## src/rtl/demux_2_16b_reg_if.sv

```systemverilog
// Bundle of the producer-side and consumer-side handshake signals of the
// registered 1-to-4 demultiplexer.
interface demux_2_16b_reg_if #(
  parameter int COUNT_W = 8
);
  logic [15:0]        in_value;
  logic [1:0]         in_sel;
  logic               in_valid;
  logic               in_ready;
  logic [15:0]        out_value0;
  logic [15:0]        out_value1;
  logic [15:0]        out_value2;
  logic [15:0]        out_value3;
  logic [3:0]         out_valid;
  logic [3:0]         out_ready;
  logic [COUNT_W-1:0] out_count0;
  logic [COUNT_W-1:0] out_count1;
  logic [COUNT_W-1:0] out_count2;
  logic [COUNT_W-1:0] out_count3;

  modport slave (
    input  in_value, in_sel, in_valid, out_ready,
    output in_ready, out_value0, out_value1, out_value2, out_value3,
           out_valid, out_count0, out_count1, out_count2, out_count3
  );

  modport master (
    output in_value, in_sel, in_valid, out_ready,
    input  in_ready, out_value0, out_value1, out_value2, out_value3,
           out_valid, out_count0, out_count1, out_count2, out_count3
  );
endinterface

```

## src/rtl/demux_2_16b_reg.sv

```systemverilog
// Registered 1-to-4 demultiplexer: one holding register and valid flag per
// channel, valid/ready on the input and on every output, per-channel counters.
module demux_2_16b_reg #(
  parameter int COUNT_W = 8
) (
  input logic               clk,
  input logic               reset,
  demux_2_16b_reg_if.slave  bus
);
  localparam int DATA_W = 16;

  logic [DATA_W-1:0]  value_p1 [4];
  logic [3:0]         vld_p1;
  logic [COUNT_W-1:0] cnt_p1 [4];
  logic               in_ready_c;
  logic               take_in;
  logic [3:0]         take_out;

  function automatic logic [COUNT_W-1:0] wrap_inc(input logic [COUNT_W-1:0] c);
    return c + COUNT_W'(1);
  endfunction

  // Ready looks only at the addressed channel, so a stalled channel never blocks the others.
  always_comb begin
    in_ready_c = 1'b0;
    if (!reset)
      in_ready_c = ~vld_p1[bus.in_sel] | bus.out_ready[bus.in_sel];
  end

  assign take_in  = bus.in_valid & in_ready_c;
  assign take_out = vld_p1 & bus.out_ready;

  // Stage p1: holding registers, valid flags and delivered-word counters
  always_ff @(posedge clk) begin
    if (reset) begin
      vld_p1 <= 4'b0000;
      for (int k = 0; k < 4; k++) begin
        value_p1[k] <= '0;
        cnt_p1[k]   <= '0;
      end
    end else begin
      for (int k = 0; k < 4; k++) begin
        if (take_in && (bus.in_sel == 2'(k))) begin
          value_p1[k] <= bus.in_value;
          vld_p1[k]   <= 1'b1;
        end else if (take_out[k]) begin
          vld_p1[k]   <= 1'b0;
        end
        if (take_out[k])
          cnt_p1[k] <= wrap_inc(cnt_p1[k]);
      end
    end
  end

  assign bus.in_ready   = in_ready_c;
  assign bus.out_valid  = vld_p1;
  assign bus.out_value0 = value_p1[0];
  assign bus.out_value1 = value_p1[1];
  assign bus.out_value2 = value_p1[2];
  assign bus.out_value3 = value_p1[3];
  assign bus.out_count0 = cnt_p1[0];
  assign bus.out_count1 = cnt_p1[1];
  assign bus.out_count2 = cnt_p1[2];
  assign bus.out_count3 = cnt_p1[3];
endmodule
```

## src/flat_wrapper.sv

```systemverilog
// flat-port wrapper written by rule: the top's interface ports become plain ports
module demux_2_16b_reg_flat 
#(
  parameter int COUNT_W = 8
)
  (clk, reset, bus_in_value, bus_in_sel, bus_in_valid, bus_out_ready, bus_in_ready, bus_out_value0, bus_out_value1, bus_out_value2, bus_out_value3, bus_out_valid, bus_out_count0, bus_out_count1, bus_out_count2, bus_out_count3);
  demux_2_16b_reg_if #(.COUNT_W(COUNT_W)) bus_i ();
  input logic clk;
  input logic reset;
  input wire logic [$bits(bus_i.in_value)-1:0] bus_in_value;
  input wire logic [$bits(bus_i.in_sel)-1:0] bus_in_sel;
  input wire logic [$bits(bus_i.in_valid)-1:0] bus_in_valid;
  input wire logic [$bits(bus_i.out_ready)-1:0] bus_out_ready;
  output wire logic [$bits(bus_i.in_ready)-1:0] bus_in_ready;
  output wire logic [$bits(bus_i.out_value0)-1:0] bus_out_value0;
  output wire logic [$bits(bus_i.out_value1)-1:0] bus_out_value1;
  output wire logic [$bits(bus_i.out_value2)-1:0] bus_out_value2;
  output wire logic [$bits(bus_i.out_value3)-1:0] bus_out_value3;
  output wire logic [$bits(bus_i.out_valid)-1:0] bus_out_valid;
  output wire logic [$bits(bus_i.out_count0)-1:0] bus_out_count0;
  output wire logic [$bits(bus_i.out_count1)-1:0] bus_out_count1;
  output wire logic [$bits(bus_i.out_count2)-1:0] bus_out_count2;
  output wire logic [$bits(bus_i.out_count3)-1:0] bus_out_count3;
  assign bus_i.in_value = bus_in_value;
  assign bus_i.in_sel = bus_in_sel;
  assign bus_i.in_valid = bus_in_valid;
  assign bus_i.out_ready = bus_out_ready;
  assign bus_in_ready = bus_i.in_ready;
  assign bus_out_value0 = bus_i.out_value0;
  assign bus_out_value1 = bus_i.out_value1;
  assign bus_out_value2 = bus_i.out_value2;
  assign bus_out_value3 = bus_i.out_value3;
  assign bus_out_valid = bus_i.out_valid;
  assign bus_out_count0 = bus_i.out_count0;
  assign bus_out_count1 = bus_i.out_count1;
  assign bus_out_count2 = bus_i.out_count2;
  assign bus_out_count3 = bus_i.out_count3;
  demux_2_16b_reg #(.COUNT_W(COUNT_W)) u_core (.clk(clk), .reset(reset), .bus(bus_i));
endmodule
```

## config.mk

```make
export PLATFORM = ihp-sg13g2
export DESIGN_NAME = demux_2_16b_reg_flat
export DESIGN_NICKNAME = d
export VERILOG_FILES = /design/src/rtl/demux_2_16b_reg_if.sv /design/src/rtl/demux_2_16b_reg.sv /design/src/flat_wrapper.sv
export SDC_FILE = /design/constraint.sdc
export NUM_CORES = 1
export LEC_CHECK = 0
export BUFFER_PORTS_ARGS = -buffer_cell sg13g2_buf_2
export CAP_MARGIN = 20
export CORE_MARGIN = 20
export CORE_UTILIZATION = 23
export CTS_CLUSTER_SIZE = 6
export DETAILED_ROUTE_END_ITERATION = 7
export GPL_TIMING_DRIVEN = 1
export PLACE_DENSITY = 0.44
export SKIP_LAST_GASP = 1
export SYNTH_ARGS = -nofsm -noshare
export SYNTH_HDL_FRONTEND = slang
export SYNTH_SLANG_ARGS = --single-unit
```

## constraint.sdc

```tcl
create_clock -name clk -period 1.1 [get_ports clk]
set_clock_uncertainty 0.05 [all_clocks]
set_input_delay 0.22 -clock clk [delete_from_list [all_inputs] [get_ports clk]]
set_output_delay 0.22 -clock clk [all_outputs]
set_load 0.02 [all_outputs]
```

==> reports/metrics.yaml, run 1 <==
outcome:
  status: "finished with violations"
  violations: "max-fanout violations, negative setup slack"
pwr:
  finalPower_w: 0.008874
  seqPwrFrac_pct: 57.1
  irDropWorstVdd_mv: 6.108
  sw_frac_of_total_pct: 16.03
  pwr-share-clk_pct: 37.9
  p_leak_nw: 1552
  p_switching_w: 0.001423
  power_density_nw_per_um2: 767.6
  p_int_w: 0.007450
  combinationalPowerShare_pct: 5.1
timing:
  finalCriticalPeriod_ns: 1.213
  fmax_mhz: 824.5
  drv_fanout: 1
  rsz0062_at_grt: "true"
  drv_slew: 0
  worst_pin_slew_ns: 0.1771
  final-setup-viol-count: 1
  finalWorstSetupSlack_ns: -0.1128
  hold_slack_ns: 0.08368
  hold_viol_final: 0
  slew_headroom_pct: 92.94
  fin_crit_sh_pct: 110.3
yosys:
  ys_warn_count: 1
  syn_area_um2: 8426
  ys_seq_area_share_pct: 58.14
  syn_area_per_cell_um2: 21.07
  synth.distinct_cells: 23
  ys_seq_elements: 100
  synthCells: 400
final_layout:
  final_util_pct: 32.67
  syn2layout_area_growth_pct: 37.21
  fill_cells: 2334
  nets: 712
  antenna_cells: 0
  finalNonFillerCells: 697
  multi_input_area_um2: 3219
  final_cell_mix: "135 x buf_2, 100 x tiehi, 98 x dfrbpq_1"
  drive_gt1_share_pct: 25.25
  final_common_cell: "buf_2"
  seqCellArea_um2: 4903
worst_setup_path:
  worst-setup-path-type: "reg2out"
  critical_path_buf_inv_count: 1
  ff2ff_path_depth: 6
  r2r-end: "u_core.value_p1[3][15]"
  reg2reg_from: "u_core.bus.out_valid[3]"
  crit_path_max_incr_delay_ns: 0.20
  cp_cell_sequence: "nand2b_2 > mux4_1 > nor2b_1 > buf_2"
  required_ns: 0.83
  critPathMaxFanout: 3
  r2r_setup_slack_ns: 0.09
  cp_top_family: "flip-flops"
  cp-end-kind: "output port"
  crit_path_start_kind: "register"
  arrival_ns: 0.94
  cp_slowest_cell: "dfrbpq_1"
clock_tree:
  clockBufferDepth: 2
  htreeDepth: 4
  clk_latency_ns: 0.31
  numClockSinks: 100
  clock-root-buffer: "buf_8"
  clk_pin_slew_ns: 0.03
  cts_tree: "built"
  holdBufCountCts: 0
  cts_buffers: 17
die:
  rows: 49
  die_x_um: 231.4
  die_h_um: 231.4
  tap_cells: 0
  die_area_um2: 53550
  initial_core_util_pct: 23.81
  core_area_um2: 35380
  io_pins: 126
placed_design:
  portBuffers: 125
  dp.cells: 664
  dp_hpwl_um: 15100
  gp_congestion: 0.5598
  pre_cts_slack_ns: -0.09187
hold_path:
  worstHoldEndpoint: "u_core.value_p1[3][10]"
  holdPathStages: 2
  hold_path.class: "in2reg"
  hold_start: "bus_in_value[10]"
route:
  avgRoutedWirePerCell_um: 26.91
  drc: 0
  via_count: 3342
  initialDrtViolationCount: 97
  avgViaCountPerCell: 4.795
  wl_metal2_um: 9861
  drt_wl_total_um: 18760
  final_antenna_net_count: 0
  dr_wl_metal3_um: 8890
  wl_metal4_um: 6
  dr.pass1.iters: 3
global_route:
  grt_first_pass_wirelength_um: 28320
  grt_max_degree: 17
  grt_pass1_vias: 3833
  antenna_found_initial: 0
  grt_use_total_pct: 4.807
  grt-ovfl-total: 0
run:
  cap_violations: 0
Yosys cell counts:
master	n	area, µm²
nor2b_2	1	12.70
mux4_1	1	38.10
xor2_1	8	116.1
a21oi_1	12	108.9
xnor2_1	4	58.06
buf_4	5	72.58
nand4_1	8	87.09
dfrbpq_1	100	4899
nor3_1	8	72.58
and4_1	5	72.58
mux2_1	76	1379
tiehi	1	7.258
buf_2	2	18.14
o21ai_1	8	72.58
nand3_1	12	108.9
buf_1	15	108.9
inv_1	10	54.43
nand2b_1	4	36.29
nand3b_1	8	101.6
nor2b_1	77	698.5
buf_8	3	70.76
nand2_1	8	58.06
nor2_1	24	174.2
per-stage QoR:
stage               instance area [µm²]  setup TNS, ns
finish                            11560        -0.1128
global route                      11560        -0.3124
CTS                               11500         -1.153
detailed placement                10650         -2.605
global placement                  10640         -2.475
floorplan                          9145              0
registers in the layout, indices dropped and copies added, names as in the netlist:
register,cells
u_core.value_p1,64
u_core.cnt_p1,32
u_core.bus.out_valid,4
cell families after synthesis:
group	Yosys count	synth area share, %
other	1	0.08613
muxes	77	16.82
buffers and inverters	35	3.854
and+or+nand+nor	155	16.88
xor gates and xnor gates	12	2.067
DFF	100	58.14
AOI/OAI and AO/OA	20	2.153
worst reg2reg max path: cells and delay by family (launching register included):
family                 cells  stage delay, ns
muxes                      1            0.13
DFF                        1            0.18
buffers and inverters      3            0.33
and+or+nand+nor            2            0.19
power by group through the flow:
| stage | logic, W | clock network (W) | registers (W) |
|---|---|---|---|
| final | 0.000451 | 0.00336 | 0.00506 |
| after global routing | 0.000501 | 0.00361 | 0.00507 |
| after CTS | 0.000454 | 0.00346 | 0.00506 |
| after floorplan | 0.000202 | 0 | 0.00515 |
| after global placement | 0.000447 | 0 | 0.00511 |
| after detailed placement | 0.000450 | 0 | 0.00511 |
metal layers:
metal | GRT usage [%] | part of all wire [%] | up-vias
Metal5 | 0 | 0 | -
Metal4 | 0 | 0.032 | 0
Metal3 | 8.283 | 47 | 2
Metal2 | 11.23 | 53 | 1422
Metal1 | - | - | 1918
worst max path at each step:
stage | to | from | slack (ns) | cells after the start
2_1_floorplan | bus_in_ready | reset | 0.09 | 4
3_3_place_gp | u_core.value_p1[2][11] | bus_out_ready[2] | -0.07 | 6
3_5_place_dp | u_core.cnt_p1[2][7] | reset | -0.09 | 7
4_1_cts | bus_in_ready | u_core.bus.out_valid[3] | -0.22 | 4
5_1_grt | bus_in_ready | u_core.bus.out_valid[3] | -0.22 | 4
6_report | bus_in_ready | u_core.bus.out_valid[1] | -0.11 | 4
what timing repair did:
item                                    4_1_cts  5_1_grt
gates resized for setup                       1       11
pin swaps                                     0        3
endpoints found under the setup margin       16       44
setup buffers                                 4        3
final cells by class:
class | instances | area share [%]
Clock buffer | 17 | 6.481
Clock inverter | 12 | 0.5650
Inverter | 10 | 0.4708
Multi-Input combinational cell | 264 | 27.84
Sequential cell | 100 | 42.40
Tie cell | 100 | 6.277
Timing Repair Buffer | 194 | 15.96
Power figures use the tool's default switching activity.
==> run 2: changes to the inputs <==
--- a/config.mk
+++ b/config.mk
@@ -7,12 +7,14 @@
 export LEC_CHECK = 0
 export BUFFER_PORTS_ARGS = -buffer_cell sg13g2_buf_2
 export CAP_MARGIN = 20
+export CELL_PAD_IN_SITES_DETAIL_PLACEMENT = 1
+export CELL_PAD_IN_SITES_GLOBAL_PLACEMENT = 2
 export CORE_MARGIN = 20
-export CORE_UTILIZATION = 23
+export CORE_UTILIZATION = 35
 export CTS_CLUSTER_SIZE = 6
 export DETAILED_ROUTE_END_ITERATION = 7
 export GPL_TIMING_DRIVEN = 1
-export PLACE_DENSITY = 0.44
+export PLACE_DENSITY = 0.81
 export SKIP_LAST_GASP = 1
 export SYNTH_ARGS = -nofsm -noshare
 export SYNTH_HDL_FRONTEND = slang
==> run 2 against run 1 <==
The flow still finishes with violations (max-fanout violations, negative setup slack). First-iteration DRC count rose by 40%. Global-route usage rose by 1.9 points. Final cell count fell by 0.57%. Sequential power barely moved. Core utilization rose by 16 points. Sequential share of layout area rose by 0.32 points. Non-clock buffer count fell by 4. Register-to-register slack got worse by 0.02 ns. Largest power group unchanged.
==> reports/metrics.yaml, run 2 (synthesis results as in run 1) <==
die:
  io_pins: 126  # unchanged
  tap_cells: 0  # unchanged
  core_area_um2: 23370  # -34%
  die_x_um: 195.2  # -16%
  initial_core_util_pct: 36.06  # +12 points
  die_h_um: 195.2  # -16%
  rows: 40  # -18%
  die_area_um2: 38090  # -29%
route:
  dr.pass1.iters: 4  # +1
  wl_metal4_um: 118  # +1900%
  drt_wl_total_um: 18560  # -1.1%
  avgViaCountPerCell: 4.883  # +1.8%
  wl_metal2_um: 10520  # +6.7%
  drc: 0  # unchanged
  dr_wl_metal3_um: 7917  # -11%
  initialDrtViolationCount: 136  # +40%
  final_antenna_net_count: 0  # unchanged
  avgRoutedWirePerCell_um: 26.78  # -0.49%
  via_count: 3384  # +1.3%
clock_tree:
  numClockSinks: 100  # unchanged
  htreeDepth: 4  # unchanged
  clock-root-buffer: "buf_8"
  holdBufCountCts: 0  # unchanged
  clk_latency_ns: 0.29  # -0.02 ns
  cts_buffers: 17  # unchanged
  clockBufferDepth: 2  # unchanged
  clk_pin_slew_ns: 0.03  # about the same
  cts_tree: "built"
final_layout:
  fill_cells: 1561  # -33%
  syn2layout_area_growth_pct: 36.20
  nets: 708  # -0.56%
  regMostFlops: "u_core.value_p1"
  final_common_cell: "buf_2"
  largest_reg_flops: 64  # unchanged
  final_cell_mix: "132 x buf_2, 100 x tiehi, 98 x dfrbpq_1"
  drive_gt1_share_pct: 24.10  # -1.2 points
  antenna_cells: 0  # unchanged
  finalNonFillerCells: 693  # -0.57%
  final_util_pct: 49.11  # +16 points
pwr:
  irDropWorstVdd_mv: 14.46  # +140%
  power_density_nw_per_um2: 768.7  # +0.15%
  p_leak_nw: 750.0  # -52%
run:
  cap_violations: 0  # unchanged
worst_setup_path:
  cp_top_family: "multiplexers"
  arrival_ns: 0.98  # +0.04 ns
  critPathMaxFanout: 2  # -1
  crit_path_start_kind: "register"
  cp-end-kind: "output port"
  required_ns: 0.83  # about the same
  cp_cell_sequence: "nand2b_1 > mux4_1 > nor2b_2 > buf_8"
  cp_slowest_cell: "mux4_1"
  crit_path_max_incr_delay_ns: 0.22  # +0.02 ns
  worst-setup-path-type: "reg2out"
  critical_path_buf_inv_count: 1  # unchanged
timing:
  hold_viol_final: 0  # unchanged
  drv_fanout: 1  # unchanged
  slew_headroom_pct: 92.66  # -0.28 points
  fin_crit_sh_pct: 113.6  # +3.3 points
  rsz0062_at_grt: "true"
  final-setup-viol-count: 1  # unchanged
  drv_slew: 0  # unchanged
  worst_pin_slew_ns: 0.1840  # +0.006954 ns
  finalWorstSetupSlack_ns: -0.1497  # -0.03684 ns
  finalCriticalPeriod_ns: 1.250  # +0.03684 ns
  fmax_mhz: 800.2  # -2.9%
placed_design:
  dp_hpwl_um: 15020  # -0.54%
  portBuffers: 125  # unchanged
  dp.cells: 661  # -0.45%
  gp_congestion: 0.5605  # +0.13%
global_route:
  grt_pass1_vias: 3905  # +1.9%
  grt_max_degree: 17  # unchanged
  grt_first_pass_wirelength_um: 28580  # +0.89%
  grt-ovfl-total: 0  # unchanged
  antenna_found_initial: 0  # unchanged
  grt_use_total_pct: 6.711  # +1.9 points
outcome:
  violations: "max-fanout violations, negative setup slack"
  status: "finished with violations"
hold_path:
  hold_path.class: "in2reg"
==> run 2: changes by cell type in the layout (fill, tap and decap cells not counted), sizes merged <==
cell,before,now
buf,211,207
==> run 2: worst paths after layout <==
| path | startpoint | endpoint | slack, ns | depth (start not counted) |
|---|---|---|---|---|
| max | u_core.bus.out_valid[0] | bus_in_ready | -0.15 | 4 |
| min | bus_in_value[15] | u_core.value_p1[2][15] | 0.09 | 2 |
| max reg2reg | u_core.bus.out_valid[3] | u_core.value_p1[3][6] | 0.07 | 5 |
| min reg2reg | u_core.bus.out_valid[1] | u_core.bus.out_valid[1] | 0.28 | 2 |
==> run 2: stage by stage <==
stage / hold slack, ns / instance area, µm² / worst slack, ns / setup TNS (ns) / power (W)
floorplan: 0.2992 / 9145 / 0.08685 / 0 / 0.005352
global placement: 0.2667 / 10600 / -0.06961 / -1.984 / 0.005547
detailed placement: 0.2815 / 10600 / -0.09413 / -3.498 / 0.005558
CTS: 0.07001 / 11450 / -0.2171 / -0.2171 / 0.008921
global route: 0.07217 / 11480 / -0.2127 / -0.2469 / 0.009104
finish: 0.09227 / 11480 / -0.1497 / -0.1497 / 0.008822
==> run 2: metal layers <==
| metal | vias to the layer above | share of wire (%) | GRT usage [%] |
|---|---|---|---|
| Metal2 | 1451 | 57 | 17.20 |
| Metal5 | - | 0 | 0 |
| Metal1 | 1917 | - | - |
| Metal4 | 0 | 0.64 | 0 |
| Metal3 | 16 | 43 | 10.42 |
==> run 2: cell type report <==
type / instances / area [µm²] / area share [%]
multi-input combinational: 264 / 3217 / 28.03
clock buffer: 17 / 749.3 / 6.530
sequential: 100 / 4903 / 42.72
timing repair buffer: 190 / 1762 / 15.35
tie: 100 / 725.8 / 6.324
inverter: 10 / 54.43 / 0.4743
clock inverter: 12 / 65.32 / 0.5692
==> run 2: timing repair <==
item,4_1_cts,5_1_grt
pin swaps,0,2
resized for setup,2,6
setup buffers,3,3
setup endpoints to repair,1,22
==> run 2: worst reg2reg max path, stage delays in order, from the launching register on <==
cell      delay (ns)
dfrbpq_2        0.20
nand2b_1        0.06
buf_1           0.10
and4_1          0.21
buf_8           0.12
mux2_1          0.17
==> run 2: power by group <==
group	total, W	internal (W)	switching, W
sequential	0.00507	0.00503	0.0000316
clock	0.00330	0.00221	0.00110
combinational	0.000452	0.000205	0.000247
total	0.00882	0.00745	0.00137
==> run 3: changes to the inputs <==
--- a/config.mk
+++ b/config.mk
@@ -10,11 +10,11 @@
 export CELL_PAD_IN_SITES_DETAIL_PLACEMENT = 1
 export CELL_PAD_IN_SITES_GLOBAL_PLACEMENT = 2
 export CORE_MARGIN = 20
-export CORE_UTILIZATION = 35
+export CORE_UTILIZATION = 37
 export CTS_CLUSTER_SIZE = 6
 export DETAILED_ROUTE_END_ITERATION = 7
 export GPL_TIMING_DRIVEN = 1
-export PLACE_DENSITY = 0.81
+export PLACE_DENSITY = 0.85
 export SKIP_LAST_GASP = 1
 export SYNTH_ARGS = -nofsm -noshare
 export SYNTH_HDL_FRONTEND = slang
==> run 3 against run 2 <==
The flow still finishes with violations (max-fanout violations, negative setup slack). Power is 0.27% higher. Maximum frequency grew 1.0%. Die area decreased by 4.3%. Critical path depth unchanged. Sequential power about the same. Clock power hardly changed. Non-clock buffer count shrank 2. First-iteration DRC count up 32%.
==> reports/metrics.yaml, run 3 (synthesis results as in run 1) <==
timing:
  finalCriticalPeriod_ns: 1.237  # -0.01246 ns
  drv_slew: 0  # unchanged
  final-setup-viol-count: 1  # unchanged
  slew_headroom_pct: 92.03  # -0.63 points
  finalWorstSetupSlack_ns: -0.1372  # +0.01246 ns
  rsz0062_at_grt: "true"
  hold_viol_final: 0  # unchanged
  fin_crit_sh_pct: 112.5  # -1.1 points
  worst_pin_slew_ns: 0.1999  # +0.01589 ns
  fmax_mhz: 808.3  # +1.0%
  drv_fanout: 1  # unchanged
global_route:
  grt_first_pass_wirelength_um: 28480  # -0.35%
  grt_pass1_vias: 3922  # +0.44%
  antenna_found_initial: 0  # unchanged
  grt-ovfl-total: 0  # unchanged
  grt_use_total_pct: 7.140  # +0.43 points
  grt_max_degree: 17  # unchanged
worst_setup_path:
  critPathMaxFanout: 3  # +1
  cp_cell_sequence: "nand2b_1 > mux4_1 > nor2b_1 > buf_2"
  arrival_ns: 0.97  # about the same
  worst-setup-path-type: "reg2out"
  crit_path_start_kind: "register"
  cp-end-kind: "output port"
  cp.depth: 4  # unchanged
  crit_path_end: "bus_in_ready"
  r2r_setup_slack_ns: 0.04  # -0.03 ns
  cp_slowest_cell: "mux4_1"
  r2r-end: "u_core.value_p1[3][8]"
  critical_path_buf_inv_count: 1  # unchanged
  reg2reg_from: "u_core.bus.out_valid[3]"
  ff2ff_path_depth: 6  # +1
  required_ns: 0.83  # about the same
  cp_top_family: "multiplexers"
  crit_path_max_incr_delay_ns: 0.21  # about the same
  crit_path_start: "u_core.bus.out_valid[0]"
route:
  wl_metal4_um: 68  # -42%
  drt_wl_total_um: 19040  # +2.6%
  avgRoutedWirePerCell_um: 27.55  # +2.9%
  final_antenna_net_count: 0  # unchanged
  dr_wl_metal3_um: 7958  # +0.52%
  wl_metal2_um: 11010  # +4.6%
  initialDrtViolationCount: 179  # +32%
  via_count: 3501  # +3.5%
  dr.pass1.iters: 4  # unchanged
  drc: 0  # unchanged
  avgViaCountPerCell: 5.067  # +3.8%
pwr:
  p_leak_nw: 678.3  # -9.6%
  finalPower_w: 0.008845  # +0.27%
  combinationalPowerShare_pct: 5.0  # about the same
  irDropWorstVdd_mv: 8.946  # -38%
  power_density_nw_per_um2: 771.4  # +0.35%
  p_int_w: 0.007444  # about the same
  seqPwrFrac_pct: 57.3  # about the same
  pwr-share-clk_pct: 37.7  # +0.2 points
  sw_frac_of_total_pct: 15.83  # +0.26 points
  p_switching_w: 0.001400  # +2.0%
final_layout:
  antenna_cells: 0  # unchanged
  syn2layout_area_growth_pct: 36.09  # about the same
  largest_reg_flops: 64  # unchanged
  nets: 706  # -0.28%
  regMostFlops: "u_core.value_p1"
  final_common_cell: "buf_2"
  final_cell_mix: "131 x buf_2, 100 x tiehi, 96 x dfrbpq_1"
  drive_gt1_share_pct: 23.88  # -0.22 points
  fill_cells: 1490  # -4.5%
die:
  io_pins: 126  # unchanged
  core_area_um2: 22220  # -4.9%
  die_x_um: 190.9  # -2.2%
  die_h_um: 190.9  # -2.2%
  initial_core_util_pct: 37.92  # +1.9 points
  rows: 39  # -2.5%
  die_area_um2: 36440  # -4.3%
  tap_cells: 0  # unchanged
clock_tree:
  clk_latency_ns: 0.30  # about the same
  clk_pin_slew_ns: 0.03  # about the same
  holdBufCountCts: 0  # unchanged
  numClockSinks: 100  # unchanged
  htreeDepth: 4  # unchanged
  clockBufferDepth: 2  # unchanged
  clock-root-buffer: "buf_8"
  cts_buffers: 17  # unchanged
  cts_tree: "built"
placed_design:
  pre_cts_slack_ns: -0.1411  # -0.04692 ns
  portBuffers: 125  # unchanged
  dp_hpwl_um: 14850  # -1.2%
  gp_congestion: 0.5536  # -1.2%
outcome:
  violations: "max-fanout violations, negative setup slack"
  status: "finished with violations"
run:
  cap_violations: 0  # unchanged
hold_path:
  hold_path.class: "in2reg"
-- run 3: cell types whose count changed in the layout (fill, tap and decap cells not counted), sizes merged --
cell / change
buf: -2
-- run 3: repair_timing --
| item | CTS | global route |
|---|---|---|
| pin swaps | 0 | 3 |
| setup buffers | 9 | 8 |
| setup endpoints to repair | 1 | 47 |
| resized for setup | 3 | 8 |
-- run 3: through the flow --
stage	utilization [%]	cell area, µm²	hold slack [ns]	TNS [ns]	std cells
2_1_floorplan	-	9145	0.2992	0	499
3_3_place_gp	47.43	10540	0.2630	-4.436	651
3_5_place_dp	47.43	10540	0.2819	-5.993	651
4_1_cts	51.38	11420	0.05720	-2.329	688
5_1_grt	51.61	11470	0.06779	-0.4011	691
6_report	51.61	11470	0.07964	-0.1372	691
-- run 3: worst reg2reg max path, stage by stage, from the launching register on --
cell	delay (ns)
dfrbpq_2	0.18
nand2b_1	0.06
buf_1	0.08
buf_1	0.09
and4_2	0.20
buf_8	0.11
mux2_1	0.16
-- run 3: metal layers --
metal   track usage (%)  part of all wire, %  vias up
Metal2            18.86                   58     1572
Metal3            10.66                   42       12
Metal5                0                    0        -
Metal1                -                    -     1917
Metal4                0                 0.36        0
-- run 3: worst min path at each step --
stage | from | to | slack [ns] | depth (start not counted)
2_1_floorplan | bus_in_value[0] | u_core.value_p1[3][0] | 0.30 | 1
3_3_place_gp | u_core.cnt_p1[3][5] | u_core.cnt_p1[3][5] | 0.26 | 2
3_5_place_dp | u_core.cnt_p1[1][5] | u_core.cnt_p1[1][5] | 0.28 | 2
4_1_cts | bus_in_value[7] | u_core.value_p1[3][7] | 0.06 | 2
5_1_grt | bus_in_value[7] | u_core.value_p1[3][7] | 0.07 | 2
6_report | bus_in_value[7] | u_core.value_p1[3][7] | 0.08 | 2
-- run 3: cell type report --
cell class	count	area, µm²	area share [%]
timing repair buffer	188	1764	15.38
clock inverter	12	65.32	0.5696
sequential	100	4906	42.78
tie	100	725.8	6.329
clock buffer	17	749.3	6.535
inverter	10	54.43	0.4747
multi-input combinational	264	3202	27.93
-- run 3: power by group through the flow --
stage / Combinational, W / Sequential, W / Clock (W)
global route: 0.000488 / 0.00507 / 0.00355
detailed placement: 0.000436 / 0.00511 / 0
CTS: 0.000441 / 0.00507 / 0.00340
finish: 0.000445 / 0.00507 / 0.00333
floorplan: 0.000202 / 0.00515 / 0
global placement: 0.000425 / 0.00511 / 0
